Note: the PDK is modified. The flow below ran on IHP SG13G2 with a modified .lib file, in which the cells' delays, pin capacitances and power were randomly rescaled. The results are therefore not those of the original IHP SG13G2. The other PDK files (.lef, .gds, wire RC) are unchanged.

===== src/rtl/instr_issuer.sv =====
// Instruction issuer: fetches a block of instruction words from synchronous memory
// and pushes them to the controller's decoder queue under credit-based flow control.
module instr_issuer #(
    parameter int unsigned INSTR_SIZE = 32,
    parameter int unsigned ADDR_W     = 10,
    parameter int unsigned CNT_W      = 10,
    parameter int unsigned CREDITS    = 4
) (
    input  logic                  clk,
    input  logic                  rst,
    input  logic                  cmd_valid,
    output logic                  cmd_ready,
    input  logic [ADDR_W-1:0]     cmd_base,
    input  logic [CNT_W-1:0]      cmd_count,
    output logic                  mem_rd_en,
    output logic [ADDR_W-1:0]     mem_addr,
    input  logic [INSTR_SIZE-1:0] mem_rdata,
    output logic                  instr_valid,
    output logic [INSTR_SIZE-1:0] instr,
    input  logic                  rd_nxt_inst,
    output logic                  busy,
    output logic                  done,
    output logic                  credit_err
);

    localparam int unsigned CR_W = $clog2(CREDITS + 1);
    localparam logic [CR_W-1:0] CR_MAX = CR_W'(CREDITS);

    typedef enum logic [1:0] {IDLE, FETCH, DRAIN} state_t;

    state_t            state, state_next;
    logic [ADDR_W-1:0] addr_ptr, addr_next;
    logic [CNT_W-1:0]  remaining, remaining_next;
    logic [CR_W-1:0]   credits, credits_next;
    logic              rd_pending;
    logic              done_next;
    logic              ret_ok;
    logic              err_set;
    logic              err_clr;

    assign mem_addr    = addr_ptr;
    assign instr_valid = rd_pending;
    assign instr       = mem_rdata;

    always_comb begin
        cmd_ready = (state == IDLE);
        busy      = (state == FETCH) || (state == DRAIN);
        mem_rd_en = (state == FETCH) && (remaining != '0) && (credits != '0);
        // A return with a full pool is only legal if a read is consuming a credit this cycle
        ret_ok       = rd_nxt_inst && (mem_rd_en || (credits != CR_MAX));
        err_set      = rd_nxt_inst && !ret_ok;
        credits_next = credits - CR_W'(mem_rd_en) + CR_W'(ret_ok);
    end

    always_comb begin
        state_next     = state;
        addr_next      = addr_ptr;
        remaining_next = remaining;
        done_next      = 1'b0;
        err_clr        = 1'b0;
        case (state)
            IDLE: begin
                if (cmd_valid) begin
                    addr_next      = cmd_base;
                    remaining_next = cmd_count;
                    err_clr        = 1'b1;
                    if (cmd_count == '0) begin
                        done_next = 1'b1;
                    end else begin
                        state_next = FETCH;
                    end
                end
            end
            FETCH: begin
                if (mem_rd_en) begin
                    addr_next      = addr_ptr + ADDR_W'(1);
                    remaining_next = remaining - CNT_W'(1);
                    if (remaining == CNT_W'(1)) begin
                        state_next = DRAIN;
                    end
                end
            end
            DRAIN: begin
                if (!rd_pending && (credits_next == CR_MAX)) begin
                    done_next  = 1'b1;
                    state_next = IDLE;
                end
            end
            default: state_next = IDLE;
        endcase
    end

    always_ff @(posedge clk or negedge rst) begin
        if (!rst) begin
            state      <= IDLE;
            addr_ptr   <= '0;
            remaining  <= '0;
            credits    <= CR_MAX;
            rd_pending <= 1'b0;
            done       <= 1'b0;
            credit_err <= 1'b0;
        end else begin
            state      <= state_next;
            addr_ptr   <= addr_next;
            remaining  <= remaining_next;
            credits    <= credits_next;
            rd_pending <= mem_rd_en;
            done       <= done_next;
            if (err_set) begin
                credit_err <= 1'b1;
            end else if (err_clr) begin
                credit_err <= 1'b0;
            end
        end
    end

endmodule


===== config.mk =====
export PLATFORM = ihp-sg13g2
export DESIGN_NAME = instr_issuer
export DESIGN_NICKNAME = d
export VERILOG_FILES = /design/src/rtl/instr_issuer.sv
export SDC_FILE = /design/constraint.sdc
export NUM_CORES = 1
export LEC_CHECK = 0
export BUFFER_PORTS_ARGS = -buffer_cell sg13g2_buf_2
export CORE_MARGIN = 25
export CORE_UTILIZATION = 48
export CTS_CLUSTER_DIAMETER = 40
export DETAILED_ROUTE_END_ITERATION = 6
export LIB_FILES = /design/modified/sg13g2_stdcell_typ_1p20V_25C.lib
export PLACE_DENSITY = 0.9
export SYNTH_ARGS = -nofsm -noshare
export SYNTH_HDL_FRONTEND = slang
export SYNTH_SLANG_ARGS = --single-unit
export TNS_END_PERCENT = 20

===== constraint.sdc =====
create_clock -name clk -period 1.37 [get_ports clk]
set_input_delay 0.0685 -clock clk [delete_from_list [all_inputs] [get_ports clk]]
set_output_delay 0.0685 -clock clk [all_outputs]
set_load 0.005 [all_outputs]

===== ihp-sg13g2_excerpts/config.mk =====
# Excerpt of ihp-sg13g2/config.mk
# A value set with ?= is a default, which the design's own settings replace.
export DONT_USE_CELLS += \
sg13g2_lgcp_1 \
sg13g2_sighold \
sg13g2_slgcp_1 \
sg13g2_dfrbp_2
export MIN_ROUTING_LAYER    ?= Metal2
export MAX_ROUTING_LAYER    ?= Metal5

===== ihp-sg13g2_excerpts/tech.lef =====
# Excerpt of ihp-sg13g2/lef/sg13g2_tech.lef
LAYER Metal2
  TYPE ROUTING ;
  DIRECTION VERTICAL ;
  PITCH 0.48 ;
  WIDTH 0.20 ;
END Metal2
LAYER Metal3
  TYPE ROUTING ;
  DIRECTION HORIZONTAL ;
  PITCH 0.42 ;
  WIDTH 0.20 ;
END Metal3
LAYER Metal4
  TYPE ROUTING ;
  DIRECTION VERTICAL ;
  PITCH 0.48 ;
  WIDTH 0.20 ;
END Metal4
LAYER Metal5
  TYPE ROUTING ;
  DIRECTION HORIZONTAL ;
  PITCH 0.42 ;
  WIDTH 0.20 ;
END Metal5
# Excerpt of ihp-sg13g2/lef/sg13g2_stdcell.lef
SITE CoreSite
  CLASS CORE ;
  SIZE 0.48 BY 3.78 ;
END CoreSite

===== ihp-sg13g2_excerpts/setRC.tcl =====
# Excerpt of ihp-sg13g2/setRC.tcl
# kohm/um and pF/um, for estimates until the routed wires are extracted.
set_layer_rc -layer Metal2 -resistance 2.53519E-03 -capacitance 1.69121E-04
set_layer_rc -layer Metal3 -resistance 1.54329E-03 -capacitance 1.82832E-04
set_layer_rc -layer Metal4 -resistance 6.31424E-04 -capacitance 1.66454E-04
set_layer_rc -layer Metal5 -resistance 6.84051E-04 -capacitance 8.57431E-05
set_wire_rc -signal -resistance 2.07259E-03 -capacitance 1.73072E-04
set_wire_rc -clock -resistance 2.48603E-03 -capacitance 1.44812E-04

===== ihp-sg13g2_excerpts/modified/cells.lib =====
/* Modified .lib (not the original IHP SG13G2 values) */
/* An excerpt, not the whole library; the values are the modified ones that the flow read. It holds,
   for a selection of cell families, the type with the most instances after synthesis of the first
   run. Some cells of the worst setup path after layout of the first run are included. Delay tables
   are given for some arcs of that path, cut to the rows and columns near its slews and loads. Where
   several tables fit an arc's edges, the slowest sets its delay; tables that set no delay on this
   path are left out. The other tables are samples, cut to their first index points. Everything else
   is left out. */
/* /design/modified/sg13g2_stdcell_typ_1p20V_25C.lib (modified) */
library (sg13g2_stdcell_typ_1p20V_25C) {
  delay_model : table_lookup;
  capacitive_load_unit (1,pf);
  leakage_power_unit : "1pW";
  time_unit : "1ns";
  voltage_unit : "1V";
  nom_voltage : 1.2;
  power_lut_template (POWER_7x7ds1) {
    variable_1 : input_transition_time;
    variable_2 : total_output_net_capacitance;
  }
  lu_table_template (TIMING_DELAY_7x7ds1) {
    variable_1 : input_net_transition;
    variable_2 : total_output_net_capacitance;
  }
  power_lut_template (passive_POWER_7x1ds1) {
    variable_1 : input_transition_time;
  }
  cell (sg13g2_a21oi_1) {
    area : 9.072;
    cell_leakage_power : 81.2787;
    pin (Y) {
      direction : "output";
      function : "!((A1*A2)+B1)";
      timing () {
        related_pin : "B1";
        timing_sense : negative_unate;
        timing_type : combinational;
        when : "(A1 * !A2)";
        cell_fall (TIMING_DELAY_7x7ds1) {
          index_1 ("0.0186, 0.0966");
          index_2 ("0.001, 0.0234");
          values ( \
            "0.0282716, 0.0944284", \
            "0.0559416, 0.153064" \
          );
        }
      }
    }
    pin (A1) {
      direction : "input";
      capacitance : 0.00328517;
      rise_capacitance : 0.00325465;
      fall_capacitance : 0.00331569;
    }
    pin (A2) {
      direction : "input";
      capacitance : 0.00332394;
      rise_capacitance : 0.00337444;
      fall_capacitance : 0.00327344;
    }
    pin (B1) {
      direction : "input";
      capacitance : 0.00313734;
      rise_capacitance : 0.00321419;
      fall_capacitance : 0.00306049;
    }
  }
  cell (sg13g2_and2_1) {
    area : 9.072;
    cell_leakage_power : 90.8226;
    pin (X) {
      direction : "output";
      function : "(A*B)";
    }
    pin (A) {
      direction : "input";
      capacitance : 0.00294937;
      rise_capacitance : 0.00295147;
      fall_capacitance : 0.00294726;
    }
    pin (B) {
      direction : "input";
      capacitance : 0.0029419;
      rise_capacitance : 0.00300382;
      fall_capacitance : 0.00287998;
    }
  }
  cell (sg13g2_and3_1) {
    area : 12.7008;
    pin (X) {
      direction : "output";
      function : "(A*B*C)";
      timing () {
        related_pin : "B";
        timing_sense : positive_unate;
        timing_type : combinational;
        cell_rise (TIMING_DELAY_7x7ds1) {
          index_1 ("0.0966, 0.174, 0.3294");
          index_2 ("0.001, 0.0234");
          values ( \
            "0.164822, 0.261581", \
            "0.193746, 0.292619", \
            "0.236889, 0.339715" \
          );
        }
      }
    }
    pin (A) {
      direction : "input";
      capacitance : 0.00294144;
      rise_capacitance : 0.00293318;
      fall_capacitance : 0.00294968;
    }
    pin (B) {
      direction : "input";
      capacitance : 0.00291672;
      rise_capacitance : 0.00296557;
      fall_capacitance : 0.00286786;
    }
    pin (C) {
      direction : "input";
      capacitance : 0.00292608;
      rise_capacitance : 0.00298887;
      fall_capacitance : 0.00286329;
    }
  }
  cell (sg13g2_buf_1) {
    area : 7.2576;
    cell_leakage_power : 72.8092;
    pin (X) {
      direction : "output";
      function : "A";
      timing () {
        related_pin : "A";
        timing_sense : positive_unate;
        timing_type : combinational;
        cell_fall (TIMING_DELAY_7x7ds1) {
          index_1 ("0.0186, 0.0966, 0.174");
          index_2 ("0.0234, 0.039");
          values ( \
            "0.0809182, 0.107081", \
            "0.106602, 0.132814", \
            "0.122598, 0.148892" \
          );
        }
      }
      internal_power () {
        related_pin : "A";
        rise_power (POWER_7x7ds1) {
          index_1 ("0.0186, 0.0966, 0.174");
          index_2 ("0.001, 0.0234");
          values ( \
            "0.00908593, 0.00973783", \
            "0.00865445, 0.00918878", \
            "0.00871485, 0.00910684" \
          );
        }
      }
    }
    pin (A) {
      direction : "input";
      capacitance : 0.00228602;
      rise_capacitance : 0.00231566;
      fall_capacitance : 0.00225639;
    }
  }
  cell (sg13g2_dfrbpq_1) {
    area : 48.9888;
    cell_leakage_power : 382.887;
    pin (Q) {
      direction : "output";
      function : "IQ";
      timing () {
        related_pin : "CLK";
        timing_sense : non_unate;
        timing_type : rising_edge;
        cell_fall (TIMING_DELAY_7x7ds1) {
          index_1 ("0.0186, 0.0966, 0.174");
          index_2 ("0.001, 0.0234");
          values ( \
            "0.109542, 0.148474", \
            "0.136245, 0.175266", \
            "0.154196, 0.193196" \
          );
        }
      }
    }
    pin (CLK) {
      direction : "input";
      capacitance : 0.00326822;
      rise_capacitance : 0.00350383;
      fall_capacitance : 0.00299334;
      internal_power () {
        rise_power (passive_POWER_7x1ds1) {
          index_1 ("0.0186, 0.0966");
          values ( \
            "0.010384, 0.0100209" \
          );
        }
      }
    }
    pin (D) {
      direction : "input";
      capacitance : 0.00167515;
      rise_capacitance : 0.00166325;
      fall_capacitance : 0.00168707;
    }
    pin (RESET_B) {
      direction : "input";
      capacitance : 0.00600226;
      rise_capacitance : 0.00601398;
      fall_capacitance : 0.00599249;
    }
    ff (IQ,IQN) {
      clear : "RESET_B'";
      clocked_on : "CLK";
      next_state : "D";
    }
  }
  cell (sg13g2_inv_1) {
    area : 5.4432;
    cell_leakage_power : 45.3623;
    pin (Y) {
      direction : "output";
      function : "!(A)";
      timing () {
        related_pin : "A";
        timing_sense : negative_unate;
        timing_type : combinational;
        cell_rise (TIMING_DELAY_7x7ds1) {
          index_1 ("0.0186, 0.0966");
          index_2 ("0.001, 0.0234, 0.039");
          values ( \
            "0.0193308, 0.0798031, 0.120449", \
            "0.0374434, 0.119736, 0.162001" \
          );
        }
      }
    }
    pin (A) {
      direction : "input";
      capacitance : 0.00235131;
      rise_capacitance : 0.00239374;
      fall_capacitance : 0.00230888;
    }
  }
  cell (sg13g2_mux2_1) {
    area : 18.144;
    cell_leakage_power : 110.853;
    pin (X) {
      direction : "output";
      function : "(!S*A0)+(S*A1)";
      timing () {
        related_pin : "A0";
        timing_sense : positive_unate;
        timing_type : combinational;
        cell_rise (TIMING_DELAY_7x7ds1) {
          index_1 ("0.0186, 0.0966");
          index_2 ("0.001, 0.0234, 0.039");
          values ( \
            "0.0948702, 0.179673, 0.232977", \
            "0.137516, 0.222718, 0.276138" \
          );
        }
      }
    }
    pin (A0) {
      direction : "input";
      capacitance : 0.00236347;
      rise_capacitance : 0.00239956;
      fall_capacitance : 0.00232737;
    }
    pin (A1) {
      direction : "input";
      capacitance : 0.00245192;
      rise_capacitance : 0.00248787;
      fall_capacitance : 0.00241597;
    }
    pin (S) {
      direction : "input";
      capacitance : 0.00429276;
      rise_capacitance : 0.0043321;
      fall_capacitance : 0.00425343;
    }
  }
  cell (sg13g2_nand3_1) {
    area : 9.072;
    cell_leakage_power : 59.2857;
    pin (Y) {
      direction : "output";
      function : "!(A*B*C)";
      timing () {
        related_pin : "A";
        timing_sense : negative_unate;
        timing_type : combinational;
        cell_rise (TIMING_DELAY_7x7ds1) {
          index_1 ("0.0186, 0.0966, 0.174");
          index_2 ("0.001, 0.0234");
          values ( \
            "0.0238253, 0.0831301", \
            "0.0458436, 0.123102", \
            "0.0567695, 0.154866" \
          );
        }
      }
    }
    pin (A) {
      direction : "input";
      capacitance : 0.00241901;
      rise_capacitance : 0.00244922;
      fall_capacitance : 0.00238879;
    }
    pin (B) {
      direction : "input";
      capacitance : 0.00252797;
      rise_capacitance : 0.00261652;
      fall_capacitance : 0.00243942;
    }
    pin (C) {
      direction : "input";
      capacitance : 0.0025025;
      rise_capacitance : 0.00260421;
      fall_capacitance : 0.0024008;
    }
  }
  cell (sg13g2_nor2_1) {
    area : 7.2576;
    cell_leakage_power : 50.5833;
    pin (Y) {
      direction : "output";
      function : "!(A+B)";
    }
    pin (A) {
      direction : "input";
      capacitance : 0.00249336;
      rise_capacitance : 0.00246999;
      fall_capacitance : 0.00251673;
    }
    pin (B) {
      direction : "input";
      capacitance : 0.00239363;
      rise_capacitance : 0.00245407;
      fall_capacitance : 0.00233318;
    }
  }
  cell (sg13g2_nor4_2) {
    area : 21.7728;
    pin (Y) {
      direction : "output";
      function : "!(A+B+C+D)";
      timing () {
        related_pin : "B";
        timing_sense : negative_unate;
        timing_type : combinational;
        cell_rise (TIMING_DELAY_7x7ds1) {
          index_1 ("0.0186, 0.0966, 0.174");
          index_2 ("0.001, 0.0468, 0.078");
          values ( \
            "0.133002, 0.476511, 0.707154", \
            "0.164715, 0.509885, 0.740989", \
            "0.185355, 0.536428, 0.76802" \
          );
        }
      }
    }
    pin (A) {
      direction : "input";
      capacitance : 0.00472228;
      rise_capacitance : 0.00466773;
      fall_capacitance : 0.00477683;
    }
    pin (B) {
      direction : "input";
      capacitance : 0.00468807;
      rise_capacitance : 0.00467384;
      fall_capacitance : 0.00470229;
    }
    pin (C) {
      direction : "input";
      capacitance : 0.00465109;
      rise_capacitance : 0.00467412;
      fall_capacitance : 0.00462806;
    }
    pin (D) {
      direction : "input";
      capacitance : 0.00453786;
      rise_capacitance : 0.00468932;
      fall_capacitance : 0.00438639;
    }
  }
  cell (sg13g2_o21ai_1) {
    area : 9.072;
    cell_leakage_power : 88.648;
    pin (Y) {
      direction : "output";
      function : "!((A1+A2)*B1)";
      timing () {
        related_pin : "A1";
        timing_sense : negative_unate;
        timing_type : combinational;
        cell_fall (TIMING_DELAY_7x7ds1) {
          index_1 ("0.0966, 0.174");
          index_2 ("0.001, 0.0234, 0.039");
          values ( \
            "0.0527128, 0.12712, 0.174049", \
            "0.0647179, 0.148535, 0.197318" \
          );
        }
      }
      internal_power () {
        related_pin : "B1";
        rise_power (POWER_7x7ds1) {
          index_1 ("0.0186, 0.0966, 0.174");
          index_2 ("0.001, 0.0234");
          values ( \
            "0.00269278, 0.00350936", \
            "0.00244892, 0.00313407", \
            "0.00268468, 0.00290406" \
          );
        }
      }
    }
    pin (A1) {
      direction : "input";
      capacitance : 0.00364127;
      rise_capacitance : 0.00374131;
      fall_capacitance : 0.00354123;
    }
    pin (A2) {
      direction : "input";
      capacitance : 0.00360785;
      rise_capacitance : 0.00380974;
      fall_capacitance : 0.00340595;
    }
    pin (B1) {
      direction : "input";
      capacitance : 0.0034664;
      rise_capacitance : 0.00356359;
      fall_capacitance : 0.00336921;
    }
  }
  cell (sg13g2_or2_1) {
    area : 9.072;
    cell_leakage_power : 62.0433;
    pin (X) {
      direction : "output";
      function : "(A+B)";
      timing () {
        related_pin : "A";
        timing_sense : positive_unate;
        timing_type : combinational;
        cell_rise (TIMING_DELAY_7x7ds1) {
          index_1 ("0.0186, 0.0966");
          index_2 ("0.001, 0.0234");
          values ( \
            "0.059185, 0.128458", \
            "0.0982069, 0.168029" \
          );
        }
      }
    }
    pin (A) {
      direction : "input";
      capacitance : 0.00259219;
      rise_capacitance : 0.00258227;
      fall_capacitance : 0.0026021;
    }
    pin (B) {
      direction : "input";
      capacitance : 0.00241198;
      rise_capacitance : 0.00246641;
      fall_capacitance : 0.00235753;
    }
  }
  cell (sg13g2_xor2_1) {
    area : 14.5152;
    cell_leakage_power : 96.1048;
    pin (X) {
      direction : "output";
      function : "(A^B)";
      timing () {
        related_pin : "A";
        timing_sense : non_unate;
        timing_type : combinational;
        cell_rise (TIMING_DELAY_7x7ds1) {
          index_1 ("0.0186, 0.0966, 0.174");
          index_2 ("0.001, 0.0234, 0.039");
          values ( \
            "0.0593135, 0.192574, 0.283843", \
            "0.088213, 0.226005, 0.317571", \
            "0.105899, 0.254146, 0.346479" \
          );
        }
      }
    }
    pin (A) {
      direction : "input";
      capacitance : 0.00677942;
      rise_capacitance : 0.00686011;
      fall_capacitance : 0.00669872;
    }
    pin (B) {
      direction : "input";
      capacitance : 0.00606002;
      rise_capacitance : 0.00615579;
      fall_capacitance : 0.00596425;
    }
  }
}

Results with the modified .lib:
# The excerpt's cells in the synthesized netlist of the first run
# synth_cell_usage
cell_type	count	total_area_um2
buf_1	41	297.6
o21ai_1	40	362.9
dfrbpq_1	28	1371.7
a21oi_1	17	154.2
inv_1	17	92.5
nand3_1	14	127.0
nor2_1	12	87.1
and2_1	8	72.6
nor4_2	3	65.3
mux2_1	3	54.4
and3_1	3	38.1
or2_1	3	27.2
xor2_1	1	14.5
other types (11)	50	507.6
total	240	3272.7

# Cell delays on the worst setup path of the routed design of the first run
# Extracted parasitics: loads include the wires, and delays are computed at the effective capacitance, not at the whole load.
# layout_path_start
path_type	reg2reg
launch_clock_arrival_ns	0.1429
# layout_arcs
cell_type	pins	edges	input_wire_delay_ns	input_slew_ns	fanout	load_pF	arc_delay_ns
dfrbpq_1	CLK to Q	rise to fall	0.0000	0.0389	3	0.0153	0.1412
nor4_2	B to Y	fall to rise	0.0002	0.0390	4	0.0148	0.2448
and3_1	B to X	rise to rise	0.0001	0.2234	5	0.0217	0.2997
o21ai_1	A1 to Y	rise to fall	0.0002	0.1343	2	0.0108	0.0930
buf_1	A to X	fall to fall	0.0001	0.0644	7	0.0285	0.1045
buf_1	A to X	fall to fall	0.0002	0.0707	6	0.0257	0.1019
a21oi_1	A1 to Y	fall to rise	0.0001	0.0644	1	0.0041	0.1024
a21oi_1	B1 to Y	rise to fall	0.0000	0.0810	1	0.0045	0.0644
# layout_path_end
t_arrival_ns	1.2959
required_ns	1.4242
path_slack_ns	0.1284

Results with the modified .lib:
==> results of run 1 <==
-- logic make-up after synthesis --
family	synth area share, %
flip-flops	41.9
XOR/XNOR	0.444
buffers and inverters	12.5
AND/OR/NAND/NOR	21.7
multiplexers	1.66
AO/OA/AOI/OAI	21.8
-- area by class of cell --
type / count / area share (%)
multi-input combinational: 152 / 42.2
inverter: 17 / 2.62
sequential: 28 / 38.8
timing repair buffer: 60 / 14.3
clock buffer: 5 / 2.05
-- per-layer routing --
layer	track usage, %	vias to the layer above
Metal5	0	-
Metal4	0.105	0
Metal3	7.91	59
Metal2	13.2	790
Metal1	-	882
-- flip-flops by register name, summed over array words and instances, names as in the netlist --
signal       cells
credits          3
credit_err       1
state            2
instr_valid      1
done             1
mem_addr        10
remaining       10
-- cell usage after synthesis (all sizes together) --
master	count
and3	3
nor4	7
mux2	3
and4	2
inv	17
o21ai	40
nor3	4
dfrbpq	28
xor2	1
nand4	6
a22oi	12
a21oi	17
nand3	14
a221oi	1
buf	43
or2	3
a21o	4
nand2b	3
nor2	12
nand2	11
and2	8
nand3b	1
-- per-stage QoR --
stage	util, %	instance area, um^2
floorplan	-	3270
global placement	53.2	3460
detailed placement	53.2	3460
CTS	54.3	3540
global route	54.3	3540
finish	54.3	3540
-- power groups by stage --
stage	Sequential (mW)	Clock (mW)	Combinational, mW
finish	1.69	0.392	1.14
global placement	1.68	0	1.10
CTS	1.69	0.395	1.14
floorplan	1.64	0	0.734
detailed placement	1.70	0	1.13
global route	1.73	0.428	1.26
-- final timing paths --
check	slack, ps	to	start
worst max register to register	130	mem_addr[5]$_DFFE_PN0P_	remaining[6]$_DFFE_PN0P_
max in group asynchronous	1040	mem_addr[0]$_DFFE_PN0P_	rst
min in group clk	110	remaining[0]$_DFFE_PN0P_	cmd_count[0]
worst min-delay path	100	credits[0]$_DFF_PN0_	rst
worst min register to register	210	credit_err$_DFFE_PN0P_	credit_err$_DFFE_PN0P_
worst max-delay path	130	mem_addr[5]$_DFFE_PN0P_	remaining[6]$_DFFE_PN0P_
==> metrics.txt, run 1 <==
crit path max-delay cell type=and3_1; cts bufs inserted=5; dominant cell type by area after synthesis=dfrbpq_1; crit-path cells=nor4_2 > and3_1 > o21ai_1 > buf_1 > buf_1 > a21oi_1 > a21oi_1; fillers=391; Pwr Total=3.22 mW; CP max stage delay=300 ps; Metal2 WL=3630 um; Antenna Cells=0; number of setup buffers added after CTS=0; crit share post-route=90.6%; post-cts sizing count=0; total I/O pin count=about 100; GRT Util Overall=just over 5%; fraction of layout cells with a size suffix above 1=17.9%; pre-CTS setup slack=167 ps; clock share of power=12.2%; Syn Nets=296; Placed Cells incl. Taps=257; Max Fclk=805 MHz; root buffer cell=buf_4; clock sink total=28; die height=between 100 and 150 um; Synth Area per Inst=13.6 um^2; FF/Latch Area=1370 um^2; crit path kind=register to register; status=finished, final reports clean; Cell variety after synth=24; CP top delay family=simple AND/OR/NAND/NOR gates; clock skew=roughly 4.4 ps; WHS=around 96 ps; vias per cell=6.61; Initial Util=50.2%; core area=6520 um^2; worst endpoint required time=1420 ps; sw power=0.995 mW; CP Buf/Inv Count=2; Hold WC Path Type=input port to async pin; top-area cell type share of the netlist area=41.9%; register bit total from synthesis=28; DIE AREA=17600 um^2; Tmin final=1240 ps; synth-to-layout area growth=8.04%; combinational share of power=35.4%; Max IR drop VDD=approximately 12 mV; hold-fix buffers at CTS=0; largest net degree at the start of global routing=9; vias in the first global route=1708; cell area power density=911 nW/um^2; first-pass GRT wire length=10400 um; gp weighted congestion=0.500; Worst-Margin Slew=223 ps; routed len/inst=around 26 um; headroom to the max-slew limit=91.1%; Crit path depth=7; Final Hold Vio Count=0; Max Cap Violations=0; synth top area cells=dfrbpq_1, o21ai_1, buf_1; Worst Reg-to-Reg Cells=7; Well Taps=0; Layout Nets=320; Max Root-Sink Buffers=2; cell area after synthesis=3270 um^2; commonest non-fill, non-tap cells in the layout=o21ai_1, buf_2, dfrbpq_1; CTS H-tree depth=2; PortBufs=39; multi-input logic area=~1500 um^2; Reg clk slew, reported paths=40 ps; DRT Wirelength=6700 um; RSZ-0062 raised after global routing=no; Detail Route Metal3 WL=2900 um; commonest non-fill, non-tap cell in the layout=o21ai_1; worst-path fanout max=7; final slew viol count=0; TritonCTS clock tree=done; Leak Pwr=132 nW; initial antenna violation count=0; worst skew pair latency=140 ps; TritonRoute pass-1 iters=5; Flop pwr share=between 50% and 60%; yosys warns=1; die width=133 um; DP HPWL=5390 um; # rows=21; Worst Setup End Kind=register; DRT iter0 DRCs=104; DR WL Metal4=171 um; vias=1731; Mapped Cells=240; Fin Setup TNS=0 ps; endpoints failing setup=0; post-route ant nets=0; max-fanout violation count=0; sequential-to-total area share from yosys stat=approximately two fifths; post-route setup slack=128 ps; # DRC=0; sw frac=30.9%; P_int=2.23 mW; CP Data Arrival Time=1300 ps; startpoint types=register; Highest Signal Layer=Metal4; Layout Cells excl Fill=262; total gr overflow=0
Note: power is estimated with default switching activity, not from simulation.
==> run 2, diff against run 1 <==
BUFFER_PORTS_ARGS = not set   (was -buffer_cell sg13g2_buf_2)
CORE_UTILIZATION = 60   (was 48)
DONT_BUFFER_PORTS = 1   (was not set)
PLACE_DENSITY = 0.85   (was 0.9)
REMOVE_ABC_BUFFERS = 1   (was not set)
Results with the modified .lib:
==> run 2 against run 1 <==
Effect of this change: the flow now finishes with violations (max-fanout violations); sequential share of layout area rose by 3.4 points; cell count is 14% lower; register-to-register slack worse by 20 ps.
==> metrics.txt, run 2 (synthesized netlist as in run 1, its figures left out) <==
status=finished with violations (was finished, final reports clean); failing checks=max-fanout violations; cts bufs inserted=5 (unchanged); Final Hold Vio Count=0 (unchanged); number of setup buffers added after CTS=0 (unchanged); core area=5240 um^2 (was 6520 um^2); Placed Cells incl. Taps=216 (was 257); crit-path cells=nor4_2 > and3_2 > o21ai_1 > buf_1 > buf_2 > a21oi_1 > a21oi_1 (was nor4_2 > and3_1 > o21ai_1 > buf_1 > buf_1 > a21oi_1 > a21oi_1); Worst Reg-to-Reg Cells=7 (unchanged); P_int=2.09 mW (was 2.23 mW); reg2reg end=mem_addr[2]$_DFFE_PN0P_ (was mem_addr[5]$_DFFE_PN0P_); pre-CTS setup slack=140 ps (was 167 ps); RSZ-0062 raised after global routing=no (unchanged); critical path launch point=remaining[4]$_DFFE_PN0P_ (was remaining[6]$_DFFE_PN0P_); TritonCTS clock tree=done (unchanged); Initial Util=62.5% (was 50.2%); gp weighted congestion=0.495 (was 0.500); final instance area=3250 um^2 (was 3540 um^2); Well Taps=0 (unchanged); endpoints failing setup=0 (unchanged); first-pass GRT wire length=11000 um (was 10400 um); DIE AREA=15300 um^2 (was 17600 um^2); DP Area=3100 um^2 (was 3460 um^2); Layout Cells excl Fill=226 (was 262); post-route setup slack=108 ps (was 128 ps); largest net degree at the start of global routing=22 (was 9); commonest non-fill, non-tap cell in the layout=o21ai_1 (unchanged); synth-to-layout area growth=-0.610% (was 8.04%); end of the critical path=mem_addr[2]$_DFFE_PN0P_ (was mem_addr[5]$_DFFE_PN0P_); CTS H-tree depth=2 (unchanged); DRT iter0 DRCs=156 (was 104); headroom to the max-slew limit=88.7% (was 91.1%); Reg clk slew, reported paths=40 ps (about the same); CP Data Arrival Time=1320 ps (was 1300 ps); # DRC=0 (unchanged); setup slack, reg-to-reg=110 ps (was 130 ps); startpoint types=register (unchanged); vias in the first global route=1686 (was 1708); Max Fclk=792 MHz (was 805 MHz); sw frac=31.4% (was 30.9%); Max Cap Violations=0 (unchanged); total I/O pin count=104 (unchanged); GRT Util Overall=6.51% (was 5.15%); DP HPWL=5840 um (was 5390 um); Max Root-Sink Buffers=2 (unchanged); Layout Nets=284 (was 320); clock share of power=13.2% (was 12.2%); initial antenna violation count=0 (unchanged); Tmin final=1260 ps (was 1240 ps); Antenna Cells=0 (unchanged); CP max stage delay=310 ps (was 300 ps); die width=124 um (was 133 um); cell area power density=936 nW/um^2 (was 911 nW/um^2); Leak Pwr=93.1 nW (was 132 nW); crit share post-route=92.1% (was 90.6%); Worst-Margin Slew=284 ps (was 223 ps); vias=1717 (was 1731); DRT Wirelength=7580 um (was 6700 um); Worst Setup End Kind=register (unchanged); max-fanout violation count=1 (was 0); # rows=19 (was 21); Max IR drop VDD=6.11 mV (was 12.1 mV); CP Buf/Inv Count=2 (unchanged); Flop pwr share=56.2% (was 52.5%); sw power=0.957 mW (was 0.995 mW); final slew viol count=0 (unchanged); root buffer cell=buf_4 (unchanged); Hold WC Path Type=input port to register (was input port to async pin); worst-path fanout max=8 (was 7); clock sink total=28 (unchanged); routed len/inst=33.6 um (was 25.6 um); combinational share of power=30.6% (was 35.4%); vias per cell=7.60 (was 6.61); clock skew=5.33 ps (was 4.40 ps); post-route ant nets=0 (unchanged); CP top delay family=simple AND/OR/NAND/NOR gates (unchanged); crit path kind=register to register (unchanged); worst endpoint required time=1430 ps (was 1420 ps); PortBufs=0 (was 39); commonest non-fill, non-tap cells in the layout=o21ai_1, dfrbpq_1, inv_1, a21oi_1, buf_1 (was o21ai_1, buf_2, dfrbpq_1); total gr overflow=0 (unchanged); crit path max-delay cell type=and3_2 (was and3_1); TritonRoute pass-1 iters=6 (was 5); fraction of layout cells with a size suffix above 1=4.87% (was 17.9%); worst skew pair latency=150 ps (was 140 ps); die height=124 um (was 133 um); RR Startpoint=remaining[4]$_DFFE_PN0P_ (was remaining[6]$_DFFE_PN0P_); Crit path depth=7 (unchanged); CP most frequent cell=a21oi_1
-- run 2: power groups by stage --
stage / clock network, mW / registers, mW / logic [mW]
floorplan: 0 / 1.64 / 0.646
global placement: 0 / 1.72 / 0.878
detailed placement: 0 / 1.73 / 0.896
CTS: 0.408 / 1.71 / 0.909
global route: 0.437 / 1.75 / 1.04
finish: 0.403 / 1.71 / 0.932
-- run 2: metrics by stage --
| stage | hold WS, ps | util, % | setup TNS [ps] | power [mW] |
|---|---|---|---|---|
| global route | 36.3 | 62.1 | 0 | 3.23 |
| floorplan | 137 | - | -6860 | 2.28 |
| global placement | 137 | 59.1 | 0 | 2.60 |
| detailed placement | 137 | 59.1 | 0 | 2.62 |
| CTS | 3.05 | 61.1 | 0 | 3.03 |
| finish | 45.2 | 62.1 | 0 | 3.04 |
-- run 2: worst min path at each step --
stage	startpoint	end	cells after the start	slack, ps
2_1_floorplan	rst	credit_err$_DFFE_PN0P_	0	140
5_1_grt	cmd_base[0]	mem_addr[0]$_DFFE_PN0P_	2	40
4_1_cts	rst	mem_addr[8]$_DFFE_PN0P_	0	3
6_report	cmd_base[0]	mem_addr[0]$_DFFE_PN0P_	2	50
3_5_place_dp	mem_rdata[0]	instr[0]	0	140
3_3_place_gp	mem_rdata[0]	instr[0]	0	140
-- run 2: worst register-to-register path, stage by stage (launching register included) --
cell      delay, ps
dfrbpq_1        140
nor4_2          260
and3_2          310
o21ai_1         100
buf_1           100
buf_2           100
a21oi_1         100
a21oi_1          60
-- run 2: routing by layer --
layer   wire length, um  part of all wire (%)  vias to the layer above  global-route usage (%)
Metal5              341                   4.5                        -                    1.16
Metal4              286                   3.8                       22                       0
Metal3             3580                    47                       81                    10.8
Metal2             3380                    45                      803                    14.3
Metal1                -                     -                      811                       -
-- run 2: repair_timing --
action                                  in CTS  in global routing
hold endpoints to repair                     8                  3
endpoints found under the setup margin       0                  4
hold buffers                                 2                  3
resized for setup                            0                  1
-- run 2: area by class of cell --
| type | instances | area (um^2) |
|---|---|---|
| inverters | 17 | 92.5 |
| multi-input cells | 152 | 1490 |
| repair buffers | 24 | 223 |
| clock buffers | 5 | 72.6 |
| flip-flops and latches | 28 | 1370 |
| fillers | 273 | 1990 |
